`src/rtl/imem_ctrl_pkg.sv`:
```
`default_nettype none
// ============================================================================
//  Module      : imem_ctrl_pkg
//  Description : Shared types and default geometry for the instruction-RAM
//                access controller (FSM states, arbitration owner).
//  Revision    : 1.0 - initial release
// ============================================================================
package imem_ctrl_pkg;

    localparam int unsigned IMEM_DEPTH  = 1024;
    localparam int unsigned IMEM_ADDR_W = 16;
    localparam int unsigned IMEM_DATA_W = 16;

    typedef enum logic [1:0] {
        ST_IDLE  = 2'd0,
        ST_WRITE = 2'd1,
        ST_READ  = 2'd2,
        ST_CLEAR = 2'd3
    } state_e;

    typedef enum logic {
        OWN_LOADER = 1'b0,
        OWN_FETCH  = 1'b1
    } owner_e;

endpackage
`default_nettype wire

```
`src/rtl/imem_rr_arb.sv`:
```
`default_nettype none
// ============================================================================
//  Module      : imem_rr_arb
//  Description : Two-requester grant logic (loader vs fetch). With
//                IMEM_ARB_RR_EN defined, ties are resolved round-robin using
//                a one-bit last_owner history; otherwise the loader always
//                wins ties.
//  Revision    : 1.0 - initial release
// ============================================================================
module imem_rr_arb
    import imem_ctrl_pkg::*;
(
`ifdef IMEM_ARB_RR_EN
    input  logic clk,
    input  logic reset,
`endif
    input  logic en_i,
    input  logic ld_req_i,
    input  logic fe_req_i,
    output logic ld_gnt_o,
    output logic fe_gnt_o
);

`ifdef IMEM_ARB_RR_EN
    owner_e last_owner_q;
    owner_e last_owner_d;

    // Tie goes to whoever did not win the previous grant; history follows every grant.
    always_comb begin
        ld_gnt_o     = 1'b0;
        fe_gnt_o     = 1'b0;
        last_owner_d = last_owner_q;
        if (en_i) begin
            if (ld_req_i && fe_req_i) begin
                ld_gnt_o = (last_owner_q == OWN_FETCH);
                fe_gnt_o = (last_owner_q == OWN_LOADER);
            end else begin
                ld_gnt_o = ld_req_i;
                fe_gnt_o = fe_req_i;
            end
        end
        if (ld_gnt_o) begin
            last_owner_d = OWN_LOADER;
        end else if (fe_gnt_o) begin
            last_owner_d = OWN_FETCH;
        end
    end

    // History register; resets to fetch so the loader takes the first tie.
    always_ff @(posedge clk or posedge reset) begin
        if (reset) begin
            last_owner_q <= OWN_FETCH;
        end else begin
            last_owner_q <= last_owner_d;
        end
    end
`else
    // Fixed priority: loader first, fetch only when the loader is silent.
    always_comb begin
        ld_gnt_o = en_i & ld_req_i;
        fe_gnt_o = en_i & fe_req_i & ~ld_req_i;
    end
`endif

endmodule
`default_nettype wire

```
`src/rtl/imem_access_ctrl.sv`:
```
`default_nettype none
// ============================================================================
//  Module      : imem_access_ctrl
//  Description : Sequencer/arbiter owning the instruction RAM port. Serves
//                loader writes, fetch reads (registered return data) and a
//                whole-RAM zero-fill. Arbitration mode selected by the
//                IMEM_ARB_RR_EN macro (defined: round-robin, else fixed).
//  Revision    : 1.0 - initial release
// ============================================================================
module imem_access_ctrl
    import imem_ctrl_pkg::*;
#(
    parameter int unsigned DEPTH  = IMEM_DEPTH,
    parameter int unsigned ADDR_W = IMEM_ADDR_W,
    parameter int unsigned DATA_W = IMEM_DATA_W
) (
    input  logic              clk,
    input  logic              reset,
    input  logic              ld_valid,
    output logic              ld_ready,
    input  logic [ADDR_W-1:0] ld_addr,
    input  logic [DATA_W-1:0] ld_data,
    output logic              ld_err,
    input  logic              fe_req,
    output logic              fe_gnt,
    input  logic [ADDR_W-1:0] fe_addr,
    output logic [DATA_W-1:0] fe_rdata,
    output logic              fe_rvalid,
    output logic              fe_err,
    input  logic              clr_start,
    output logic              clr_done,
    output logic              busy,
    output logic [ADDR_W-1:0] ram_addr,
    output logic [DATA_W-1:0] ram_data,
    output logic              ram_we,
    input  logic [DATA_W-1:0] ram_rdata
);

    localparam logic [ADDR_W-1:0] c_last_addr = ADDR_W'(DEPTH - 1);

    state_e            state_q,       state_d;
    logic [ADDR_W-1:0] ram_addr_q,    ram_addr_d;
    logic [DATA_W-1:0] ram_data_q,    ram_data_d;
    logic              ram_we_q,      ram_we_d;
    logic              ld_err_q,      ld_err_d;
    logic [DATA_W-1:0] fe_rdata_q,    fe_rdata_d;
    logic              fe_rvalid_q,   fe_rvalid_d;
    logic              fe_err_q,      fe_err_d;
    logic              fe_oor_q,      fe_oor_d;
    logic              clr_pending_q, clr_pending_d;
    logic              clr_done_q,    clr_done_d;
    logic              busy_q;

    logic w_clr_req;
    logic w_grant_en;
    logic w_ld_in_range;
    logic w_fe_in_range;

    // A clear request (stored or arriving now) blocks all handshake grants.
    assign w_clr_req     = clr_pending_q | clr_start;
    assign w_grant_en    = (state_q == ST_IDLE) & ~w_clr_req & ~reset;
    assign w_ld_in_range = (ld_addr <= c_last_addr);
    assign w_fe_in_range = (fe_addr <= c_last_addr);

    imem_rr_arb u_arb (
`ifdef IMEM_ARB_RR_EN
        .clk      (clk),
        .reset    (reset),
`endif
        .en_i     (w_grant_en),
        .ld_req_i (ld_valid),
        .fe_req_i (fe_req),
        .ld_gnt_o (ld_ready),
        .fe_gnt_o (fe_gnt)
    );

    // Next-state and registered-output decode; RAM port values are captured
    // one edge early so they appear as clean registers during WRITE/READ/CLEAR.
    always_comb begin
        state_d       = state_q;
        ram_addr_d    = ram_addr_q;
        ram_data_d    = ram_data_q;
        ram_we_d      = 1'b0;
        ld_err_d      = 1'b0;
        fe_rdata_d    = fe_rdata_q;
        fe_rvalid_d   = 1'b0;
        fe_err_d      = 1'b0;
        fe_oor_d      = fe_oor_q;
        clr_pending_d = clr_pending_q | clr_start;
        clr_done_d    = 1'b0;
        unique case (state_q)
            ST_IDLE: begin
                if (w_clr_req) begin
                    state_d       = ST_CLEAR;
                    ram_addr_d    = '0;
                    ram_data_d    = '0;
                    ram_we_d      = 1'b1;
                    clr_pending_d = 1'b0;
                end else if (ld_valid && ld_ready) begin
                    state_d    = ST_WRITE;
                    ram_addr_d = ld_addr;
                    ram_data_d = ld_data;
                    ram_we_d   = w_ld_in_range;
                    ld_err_d   = ~w_ld_in_range;
                end else if (fe_req && fe_gnt) begin
                    state_d    = ST_READ;
                    ram_addr_d = fe_addr;
                    fe_oor_d   = ~w_fe_in_range;
                end
            end
            ST_WRITE: begin
                state_d = ST_IDLE;
            end
            ST_READ: begin
                state_d     = ST_IDLE;
                fe_rvalid_d = 1'b1;
                fe_err_d    = fe_oor_q;
                fe_rdata_d  = fe_oor_q ? '0 : ram_rdata;
            end
            ST_CLEAR: begin
                if (ram_addr_q == c_last_addr) begin
                    state_d    = ST_IDLE;
                    clr_done_d = 1'b1;
                end else begin
                    ram_addr_d = ram_addr_q + ADDR_W'(1);
                    ram_we_d   = 1'b1;
                end
            end
            default: begin
                state_d = ST_IDLE;
            end
        endcase
    end

    // State and output registers; reset aborts any operation in flight.
    always_ff @(posedge clk or posedge reset) begin
        if (reset) begin
            state_q       <= ST_IDLE;
            ram_addr_q    <= '0;
            ram_data_q    <= '0;
            ram_we_q      <= 1'b0;
            ld_err_q      <= 1'b0;
            fe_rdata_q    <= '0;
            fe_rvalid_q   <= 1'b0;
            fe_err_q      <= 1'b0;
            fe_oor_q      <= 1'b0;
            clr_pending_q <= 1'b0;
            clr_done_q    <= 1'b0;
            busy_q        <= 1'b0;
        end else begin
            state_q       <= state_d;
            ram_addr_q    <= ram_addr_d;
            ram_data_q    <= ram_data_d;
            ram_we_q      <= ram_we_d;
            ld_err_q      <= ld_err_d;
            fe_rdata_q    <= fe_rdata_d;
            fe_rvalid_q   <= fe_rvalid_d;
            fe_err_q      <= fe_err_d;
            fe_oor_q      <= fe_oor_d;
            clr_pending_q <= clr_pending_d;
            clr_done_q    <= clr_done_d;
            busy_q        <= (state_d != ST_IDLE);
        end
    end

    assign ram_addr  = ram_addr_q;
    assign ram_data  = ram_data_q;
    assign ram_we    = ram_we_q;
    assign ld_err    = ld_err_q;
    assign fe_rdata  = fe_rdata_q;
    assign fe_rvalid = fe_rvalid_q;
    assign fe_err    = fe_err_q;
    assign clr_done  = clr_done_q;
    assign busy      = busy_q;

endmodule
`default_nettype wire
```
`config.mk`:
```
export PLATFORM = ihp-sg13g2
export DESIGN_NAME = imem_access_ctrl
export DESIGN_NICKNAME = d
export VERILOG_FILES = /design/src/rtl/imem_ctrl_pkg.sv /design/src/rtl/imem_rr_arb.sv /design/src/rtl/imem_access_ctrl.sv
export SDC_FILE = /design/constraint.sdc
export NUM_CORES = 1
export LEC_CHECK = 0
export BUFFER_PORTS_ARGS = -buffer_cell sg13g2_buf_2
export CAP_MARGIN = 10
export CORE_MARGIN = 22
export CORE_UTILIZATION = 50
export DETAILED_ROUTE_END_ITERATION = 12
export HOLD_SLACK_MARGIN = 0.06
export PLACE_DENSITY_LB_ADDON = 0.25
export SLEW_MARGIN = 5
export SYNTH_ARGS = -nofsm -noshare
export SYNTH_HDL_FRONTEND = slang
export SYNTH_SLANG_ARGS = --single-unit
```
`constraint.sdc`:
```
create_clock -name clk -period 4.5 [get_ports clk]
set_clock_uncertainty 0.1 [all_clocks]
set_input_delay 0.9 -clock clk [delete_from_list [all_inputs] [get_ports clk]]
set_output_delay 0.9 -clock clk [all_outputs]
set_load 0.005 [all_outputs]
```
==> metrics.md, run 1 <==
| Metric | Value |
|---|---|
| Outcome | complete, but fails checks |
| Failing checks | max-fanout violations |
| Metal2 usage | 0.199 |
| Slew @ Worst Pin | 385 ps |
| Top FF cell, synth | dfrbpq_1 |
| H-tree levels | 4 |
| P_int | 961 uW |
| Largest net degree at the start of global routing | 17 |
| Number of global-route vias before repair | 2907 |
| Initial antenna violation count | 0 |
| Die H | about 150 um |
| CTS root buffer | buf_4 |
| Distinct cells, synth | 29 |
| Pre-antenna DRT Iters | 4 |
| Cell Area, Placed | 0.00654 mm2 |
| Post-synthesis register bit count | 58 |
| Port Buffers | 124 |
| Average wire per standard cell | 26.4 um |
| Reg2Reg Depth | 7 |
| Post-DP HPWL | 10600 um |
| Max-slew violations | 0 |
| RSZ-0062 raised after global routing | false |
| R2r startpoint | ram_addr[1] |
| Most frequent cells in the layout | buf_2 (124), dfrbpq_1 (58), o21ai_1 (50) |
| Worst hold slack | around 180 ps |
| Antenna violation net count after detailed routing | 0 |
| Worst slew margin | 0.846 |
| Max frequency | 407 MHz |
| Die area | 0.0219 mm2 |
| Pleak | between 0.2 and 0.3 uW |
| Final Net Count | 552 |
| Crit-path max FO | 5 |
| Combinational Power Share | 0.039 |
| Mapped Cells | 329 |
| Io pins | about 130 |
| Grt peak-use layer | Metal2 |
| Post-synthesis xor/xnor area fraction | 0 |
| Syn nets | 398 |
| First-pass GRT wire length | 19300 um |
| Row cnt | 27 |
| Core footprint | 0.0106 mm2 |
| Fillers | 537 |
| Worst skew pair latency | 330 ps |
| Power Density | 162 mW/mm2 |
| Final WL | 12900 um |
| Multi-input gate area | 0.00222 mm2 |
| CTS tree | built |
| Die Wd | between 100 and 150 um |
| Metal3 GRT Util | 0.130 |
| GPL Wtd Cong | 0.569 |
| Worst hold path endpoint | fe_rdata[9] |
| Setup TNS | 0 ps |
| # Taps | 0 |
| Most common cell after layout, fill and taps aside | buf_2 |
| Global Route Usage Sum | 0.0807 |
| GRT Residual Overflow | 0 |
| Final min period | about 2500 ps |
| Worst R2R Setup Slack | 2480 ps |
| R2R Path End | ram_addr[0] |
| CP required | 3500 ps |
| Layout area overhead | 29.2% |
| Critical Path AT | 1460 ps |
| Post-cts sizing count | 0 |
| CTS Hold Bufs | 0 |
| Critical Path Source Type | input port |
| Switching share of power | 0.149 |
| Setup crit end kind | output port |
| Area taken by flip-flops and latches | roughly 0.0028 mm2 |
| Switch Pwr | 169 uW |
| Clk slew on worst S/H paths | 30 ps |
| Vias/cell | 5.88 |
| Multiplexer share of the synthesized area | 0.0505 |
| Share of cells above drive strength 1 | 0.294 |
| DRC violations left | 0 |
| Via count | 2862 |
| Synthesized-area fraction occupied by ao, oa, aoi and oai cells | 0.183 |
| Post-route cell area | 0.00697 mm2 |
| Main combinational cell family by area after synthesis | compound AO/OA/AOI/OAI gates |
| Clock power share | 0.370 |
| Worst VDD drop | 2.48 mV |
| Final hold viol count | 0 |
| Starting Density | 0.510 |
| Fin crit share | 0.546 |
| GR Util Metal4 | 0.00257 |
| # clock sinks | 58 |
| Simple-Gate Fraction of Synth Area | 0.179 |
| Yosys warning count | 1 |
| Setup-failing EPs final | 0 |
| Max Cap Viol | 0 |
| Drt initial violations | 165 |
| Share of power burned in registers | 0.591 |
| Inserted Diodes | 0 |
| Post-Syn Area | 0.00539 mm2 |
| CTS Buf Count | 17 |
| Kind of critical path | in2out |
| Synth Area per Inst | 16.4 um2 |
| Hold Crit Class | reg2reg |
| Clock tree buffer depth | 2 |
| Max-fanout violation count | 1 |
| Worst Hold Launch | fe_rdata[9] |
| Seq/Total Area, Yosys | 0.527 |
| Hold depth | 2 |
| Total setup buffers inserted after CTS | 0 |
layer usage:
metal	vias to the layer above	routed length, um
Metal4	3	479
Metal1	1510	-
Metal3	72	5800
Metal2	1277	6570
Metal5	-	23
cell usage after synthesis, types with 2 or more instances:
library cell,n,area [um2]
buf_4,2,29.0
dfrbpq_1,58,2840
inv_1,26,142
nand2_1,44,319
nand4_1,3,32.7
a21o_1,5,63.5
or2_1,3,27.2
a22oi_1,25,271
a221oi_1,4,58.1
nor2b_1,4,36.3
nor3_1,6,54.4
nor4_1,4,43.5
nand2b_1,2,18.1
buf_1,13,94.3
a21oi_1,14,127
nand3_1,8,72.6
nor2_1,22,160
o21ai_1,50,454
buf_2,2,18.1
and2_1,8,72.6
mux2_1,15,272
and4_1,4,58.1
power groups by stage:
stage / Combinational (uW) / Sequential (uW) / Clock, uW
global placement: 43.1 / 674 / 0
finish: 43.9 / 668 / 419
detailed placement: 43.9 / 674 / 0
global route: 47.8 / 668 / 449
CTS: 44.0 / 668 / 427
floorplan: 14.7 / 675 / 0
worst max path at each step:
stage	startpoint	to
3_5_place_dp	clr_start	ram_addr[0]
5_1_grt	reset	fe_gnt
4_1_cts	reset	fe_gnt
3_3_place_gp	reset	fe_gnt
6_report	reset	fe_gnt
2_1_floorplan	clr_start	ld_ready
worst max-delay path: stages:
cell and delay (ps):
buf_2 80, nor3_1 160, nor2b_1 200, buf_2 120
sequential cells by signal, summed over array words and instances, names as in the netlist:
| signal | count |
|---|---|
| fe_rdata | 16 |
| clr_done | 1 |
| fe_err | 1 |
| ld_err | 1 |
| fe_oor_q | 1 |
| busy | 1 |
| clr_pending_q | 1 |
| ram_data | 16 |
| fe_rvalid | 1 |
| ram_we | 1 |
| ram_addr | 16 |
| state_q | 2 |
kinds of logic (layout without fill, tap and decap cells):
kind of cell / after synthesis / after routing
AOI/OAI and AO/OA: 99 / 99
and+or+nand+nor: 113 / 113
DFF: 58 / 58
muxes: 15 / 15
buffers and inverters: 44 / 202
metrics by stage:
stage / power (uW) / worst slack (ps) / instances / utilization
after floorplan: 690 / 1930 / 329 / -
after global placement: 717 / 2040 / 464 / 0.618
after detailed placement: 718 / 1990 / 464 / 0.618
after CTS: 1140 / 2020 / 487 / 0.658
after global routing: 1160 / 1980 / 487 / 0.658
final: 1130 / 2040 / 487 / 0.658
final cells by class:
cell class	instances	share of cell area
Clock inverter	6	0.00469
Sequential cell	58	0.408
Clock buffer	17	0.0562
Multi-Input combinational cell	227	0.319
Inverter	26	0.0203
Timing Repair Buffer	153	0.192
Power figures use the tool's default switching activity.
==> inputs of run 2 (changes only) <==
CORE_UTILIZATION = 45   (was 50)
clock period = 2 ns   (was 4.5 ns; I/O delays follow)
==> run 2 against run 1 <==
- the flow still finishes with violations (max-fanout violations)
- die area grew 7.7%
- sequential cell count did not move
- critical path depth unchanged
- clock power is 120% higher
- worst setup slack worse by 1800 ps
- clock-buffer cell count unchanged
- sequential power grew 120%
- sequential share of layout area fell by 0.34 points
- core utilization is 4.9 points lower
- critical path type is now reg2out
- largest cell class unchanged
- largest power group unchanged
- highest routed layer unchanged
==> metrics.md, run 2 (same netlist as run 1, synthesis figures left out) <==
| Metric | Value |
|---|---|
| Reg2Reg Depth | 6 |
| Final min period | 1730 ps |
| Outcome | complete, but fails checks |
| Max frequency | 577 MHz |
| Hold Crit Class | in2reg |
| Die H | 153 um |
| GPL Wtd Cong | 0.577 |
| Pre-antenna DRT Iters | 4 |
| Max-slew violations | 0 |
| Grt peak-use layer | Metal2 |
| Worst VDD drop | 14.9 mV |
| R2r startpoint | ram_addr[5] |
| Largest net degree at the start of global routing | 17 |
| Io pins | roughly 130 |
| Kind of critical path | reg2out |
| CTS tree | built |
| GRT Residual Overflow | 0 |
| Critical Path Source Type | flip-flop |
| Crit-path max FO | 7 |
| Final hold viol count | 0 |
| Share of cells above drive strength 1 | 0.298 |
| Layout area overhead | 30.2% |
| Failing checks | max-fanout violations |
| Initial antenna violation count | 0 |
| CP max stage cell | or4_1 |
| Worst-path cell chain | or4_1 -> nor2_1 -> buf_1 -> buf_2 |
| Metal3 GRT Util | 0.128 |
| Crit path to | ld_ready |
| Hold depth | 3 |
| Worst slew margin | 0.814 |
| Total setup buffers inserted after CTS | 0 |
| Drt initial violations | 156 |
| CTS Hold Bufs | 0 |
| Max Cap Viol | 0 |
| Slew @ Worst Pin | 467 ps |
| Power Total | 2540 uW |
| Final WL | 13100 um |
| Global Route Usage Sum | 0.0756 |
| Worst Setup SP | state_q[0] |
| First-pass GRT wire length | slightly below 20000 um |
| Row cnt | 28 |
| Max-fanout violation count | 1 |
| Worst R2R Setup Slack | approximately 310 ps |
| Starting Density | 0.468 |
| Post-cts sizing count | 0 |
| Number of global-route vias before repair | 2975 |
| Fin crit share | 0.866 |
| Clk slew on worst S/H paths | 30 ps |
| H-tree levels | 4 |
| # Taps | 0 |
| Post-DP HPWL | around 11000 um |
| Via count | 2877 |
| CP delay by family, top | simple AND/OR/NAND/NOR gates |
| GR Util Metal4 | 0 |
| Port Buffers | 124 |
| Die Wd | 153 um |
| Pleak | about 0.32 uW |
| Inserted Diodes | 0 |
| Final Net Count | 559 |
| Antenna violation net count after detailed routing | 0 |
| Core footprint | 0.0115 mm2 |
| Average wire per standard cell | between 20 and 30 um |
| CTS root buffer | buf_4 |
| Critical Path AT | 1230 ps |
| Most common cell after layout, fill and taps aside | buf_2 |
| Finished Core Util | 0.609 |
| Critical path depth | 4 |
| CP max stage delay | around 240 ps |
| R2R Path End | ram_addr[0] |
| Setup crit end kind | output port |
| Setup-failing EPs final | 0 |
| Clock tree buffer depth | 2 |
| CTS Buf Count | 17 |
| Die area | between 0.02 and 0.025 mm2 |
| DRC violations left | 0 |
| RSZ-0062 raised after global routing | false |
| CP Buf/Inv Count | 2 |
| Metal2 usage | 0.180 |
| Most frequent cells in the layout | buf_2 (128), dfrbpq_1 (58), o21ai_1 (50) |
| # clock sinks | 58 |
| Power Density | 362 mW/mm2 |
| Setup TNS | 0 ps |
| Vias/cell | 5.82 |
| CP required | 1500 ps |
| Worst skew pair latency | around 330 ps |
## run 2: cell count changes in the layout (fill, tap and decap cells not counted)
cell   delta
buf_1     +3
buf_2     +4
## run 2: cell type report
cell class | count | area (um2)
Fill cell | 629 | 4510
Inverter | 26 | 142
Sequential cell | 58 | 2840
Clock inverter | 6 | 32.7
Multi-Input combinational cell | 227 | 2220
Clock buffer | 17 | 392
Timing Repair Buffer | 160 | 1390
## run 2: worst min-delay path by stage
| stage | start | to |
|---|---|---|
| after floorplan | fe_rdata[0] | fe_rdata[0] |
| after global placement | fe_rdata[11] | fe_rdata[11] |
| after detailed placement | fe_rdata[8] | fe_rdata[8] |
| after CTS | ld_data[13] | ram_data[13] |
| after global routing | ld_data[12] | ram_data[12] |
| final | ld_data[13] | ram_data[13] |
## run 2: tightest hold or removal path, stage by stage
cell	delay, ps
buf_2	60
a22oi_1	50
inv_1	30
## run 2: per-stage QoR
stage / std cells / setup slack (ps) / hold slack, ps / cell area [um2]
floorplan: 329 / 275 / 170 / 5390
global placement: 471 / 382 / 171 / 6600
detailed placement: 471 / 274 / 175 / 6600
CTS: 494 / 248 / 129 / 7030
global route: 494 / 181 / 113 / 7030
finish: 494 / 268 / 143 / 7030
## run 2: power by group
| group | internal (uW) | switching [uW] | total (uW) |
|---|---|---|---|
| Combinational | 54.3 | 46.0 | 100 |
| Clock | 610 | 330 | 941 |
| Sequential | 1500 | 2.70 | 1500 |
## run 2: layer usage
| metal | routed length [um] | up-vias |
|---|---|---|
| Metal5 | 3 | - |
| Metal3 | 6160 | 83 |
| Metal1 | - | 1522 |
| Metal2 | 6550 | 1270 |
| Metal4 | 381 | 2 |
==> inputs of run 3 (changes only) <==
CORE_UTILIZATION = 50   (was 45)
clock period = 1.6 ns   (was 2 ns; I/O delays follow)
==> run 3 against run 2 <==
- combinational power grew 57%
- register-to-register slack lost 150 ps
- the flow still finishes with violations (max-fanout violations)
- critical path depth is the same
- largest cell class unchanged
- sequential power grew 25%
- critical endpoint unchanged
==> metrics.md, run 3 (same netlist as run 1, synthesis figures left out) <==
| Metric | Value |
|---|---|
| Setup crit end kind | output port |
| CP max stage cell | or4_1 |
| # Taps | 0 |
| Final hold viol count | 0 |
| Most common cell after layout, fill and taps aside | buf_2 |
| Max frequency | 657 MHz |
| Fin crit share | 0.951 |
| Metal3 routed WL | 6050 um |
| GRT Residual Overflow | 0 |
| Initial antenna violation count | 0 |
| Layout area overhead | 37.1% |
| Core footprint | 0.0106 mm2 |
| Hold Crit Class | in2reg |
| Die Wd | 148 um |
| Max-slew violations | 0 |
| Setup TNS | 0 ps |
| Fillers | 531 |
| Starting Density | 0.510 |
| Max Cap Viol | 0 |
| Pre-antenna DRT Iters | 4 |
| Clk slew on worst S/H paths | 30 ps |
| Worst skew pair latency | 330 ps |
| Post-DP HPWL | 11000 um |
| RSZ-0062 raised after global routing | false |
| Worst hold slack | 69.8 ps |
| Port Buffers | between 100 and 150 |
| Via count | just over 3000 |
| CTS Buf Count | 17 |
| DRC violations left | 0 |
| Outcome | complete, but fails checks |
| Kind of critical path | reg2out |
| Global Route Usage Sum | 0.0859 |
| CP required | 1180 ps |
| Io pins | 125 |
| Crit path top cell by count | buf_2 |
| Max-fanout violation count | 1 |
| Number of global-route vias before repair | about 3000 |
| Worst-path cell chain | or4_1 -> nor2_2 -> buf_2 -> buf_2 |
| Share of cells above drive strength 1 | 0.285 |
| Antenna violation net count after detailed routing | 0 |
| Final WL | around 14000 um |
| Critical Path Source Type | flip-flop |
| CTS root buffer | buf_4 |
| Final Net Count | just under 600 |
| GPL Wtd Cong | 0.579 |
| Area taken by flip-flops and latches | 0.00284 mm2 |
| # clock sinks | 58 |
| H-tree levels | 4 |
| Total setup buffers inserted after CTS | 0 |
| Average wire per standard cell | between 20 and 30 um |
| Worst VDD drop | ~9 mV |
| Die area | approximately 0.022 mm2 |
| Row cnt | 27 |
| Inserted Diodes | 0 |
| Vias/cell | slightly below 6 |
| Failing checks | max-fanout violations |
| Setup-failing EPs final | 0 |
| CTS tree | built |
| Critical Path AT | 1100 ps |
| WL Metal4 | 535 um |
| Worst slew margin | 0.872 |
| CP max stage delay | 250 ps |
| Pleak | 0.250 uW |
| Die H | 148 um |
| Slew @ Worst Pin | ~320 ps |
| Final min period | 1520 ps |
| Multi-input gate area | 0.00223 mm2 |
| Crit-path max FO | 7 |
| Routed length on Metal2 | 7320 um |
| Clock tree buffer depth | 2 |
| Most frequent cells in the layout | buf_2 (126), dfrbpq_1 (58), o21ai_1 (50) |
| Largest net degree at the start of global routing | 17 |
| Drt initial violations | 162 |
| Power Density | 436 mW/mm2 |
| First-pass GRT wire length | 20500 um |
run 3: cell count changes in the layout (fill, tap and decap cells not counted), sizes merged:
cell	change
buf	+6
dlygate4sd3	+19
run 3: final cells by class:
cell class | instances | share of cell area
clock buffers | 17 | 0.0530
flip-flops and latches | 58 | 0.384
multi-input cells | 227 | 0.301
repair buffers | 185 | 0.238
clock inverters | 6 | 0.00442
inverters | 26 | 0.0194
run 3: worst max-delay path, delay by kind of cell (launching register included):
kind                   cells  cell delay (ps)
buffers and inverters      2              190
AND/OR/NAND/NOR            2              340
flip-flops                 1              240
run 3: path summary, 6_finish.rpt:
kind	start	endpoint	slack, ps	cells after the start
max	state_q[0]	ld_ready	80	4
min	ram_rdata[0]	fe_rdata[0]	70	3
max reg2reg	ram_addr[1]	ram_addr[13]	160	6
min reg2reg	fe_rdata[4]	fe_rdata[4]	190	2
max in group asynchronous	reset	ram_addr[14]	840	4
min in group asynchronous	reset	state_q[1]	160	2
run 3: power breakdown:
group | internal, uW | total [uW] | switching [uW]
Sequential | 1880 | 1880 | 3.34
Combinational | 92.4 | 157 | 64.5
Clock | 763 | 1190 | 429
Total | 2730 | 3230 | 497
run 3: routing by layer:
| layer | vias to the layer above | global-route usage | share of wire |
|---|---|---|---|
| Metal5 | - | 0 | 0 |
| Metal4 | 0 | 0.00257 | 0.038 |
| Metal3 | 91 | 0.135 | 0.44 |
| Metal2 | 1376 | 0.216 | 0.53 |
| Metal1 | 1573 | - | - |
run 3: what timing repair did:
| item | 4_1_cts | 5_1_grt |
|---|---|---|
| endpoints found under the setup margin | 0 | 1 |
| hold endpoints to repair | 17 | 2 |
| resized for setup | 0 | 2 |
| hold buffers | 17 | 2 |
run 3: metrics by stage:
| stage | std cells | cell area (um2) | util | setup WS, ps | total power (uW) |
|---|---|---|---|---|---|
| after detailed placement | 477 | 6660 | 0.629 | 95.5 | 2020 |
| after CTS | 517 | 7360 | 0.695 | 12.9 | 3240 |
| final | 519 | 7400 | 0.699 | 77.8 | 3230 |
| after global routing | 519 | 7400 | 0.699 | 20.3 | 3320 |
| after global placement | 477 | 6660 | 0.629 | 140 | 2020 |
| after floorplan | 329 | 5400 | - | 195 | 1940 |
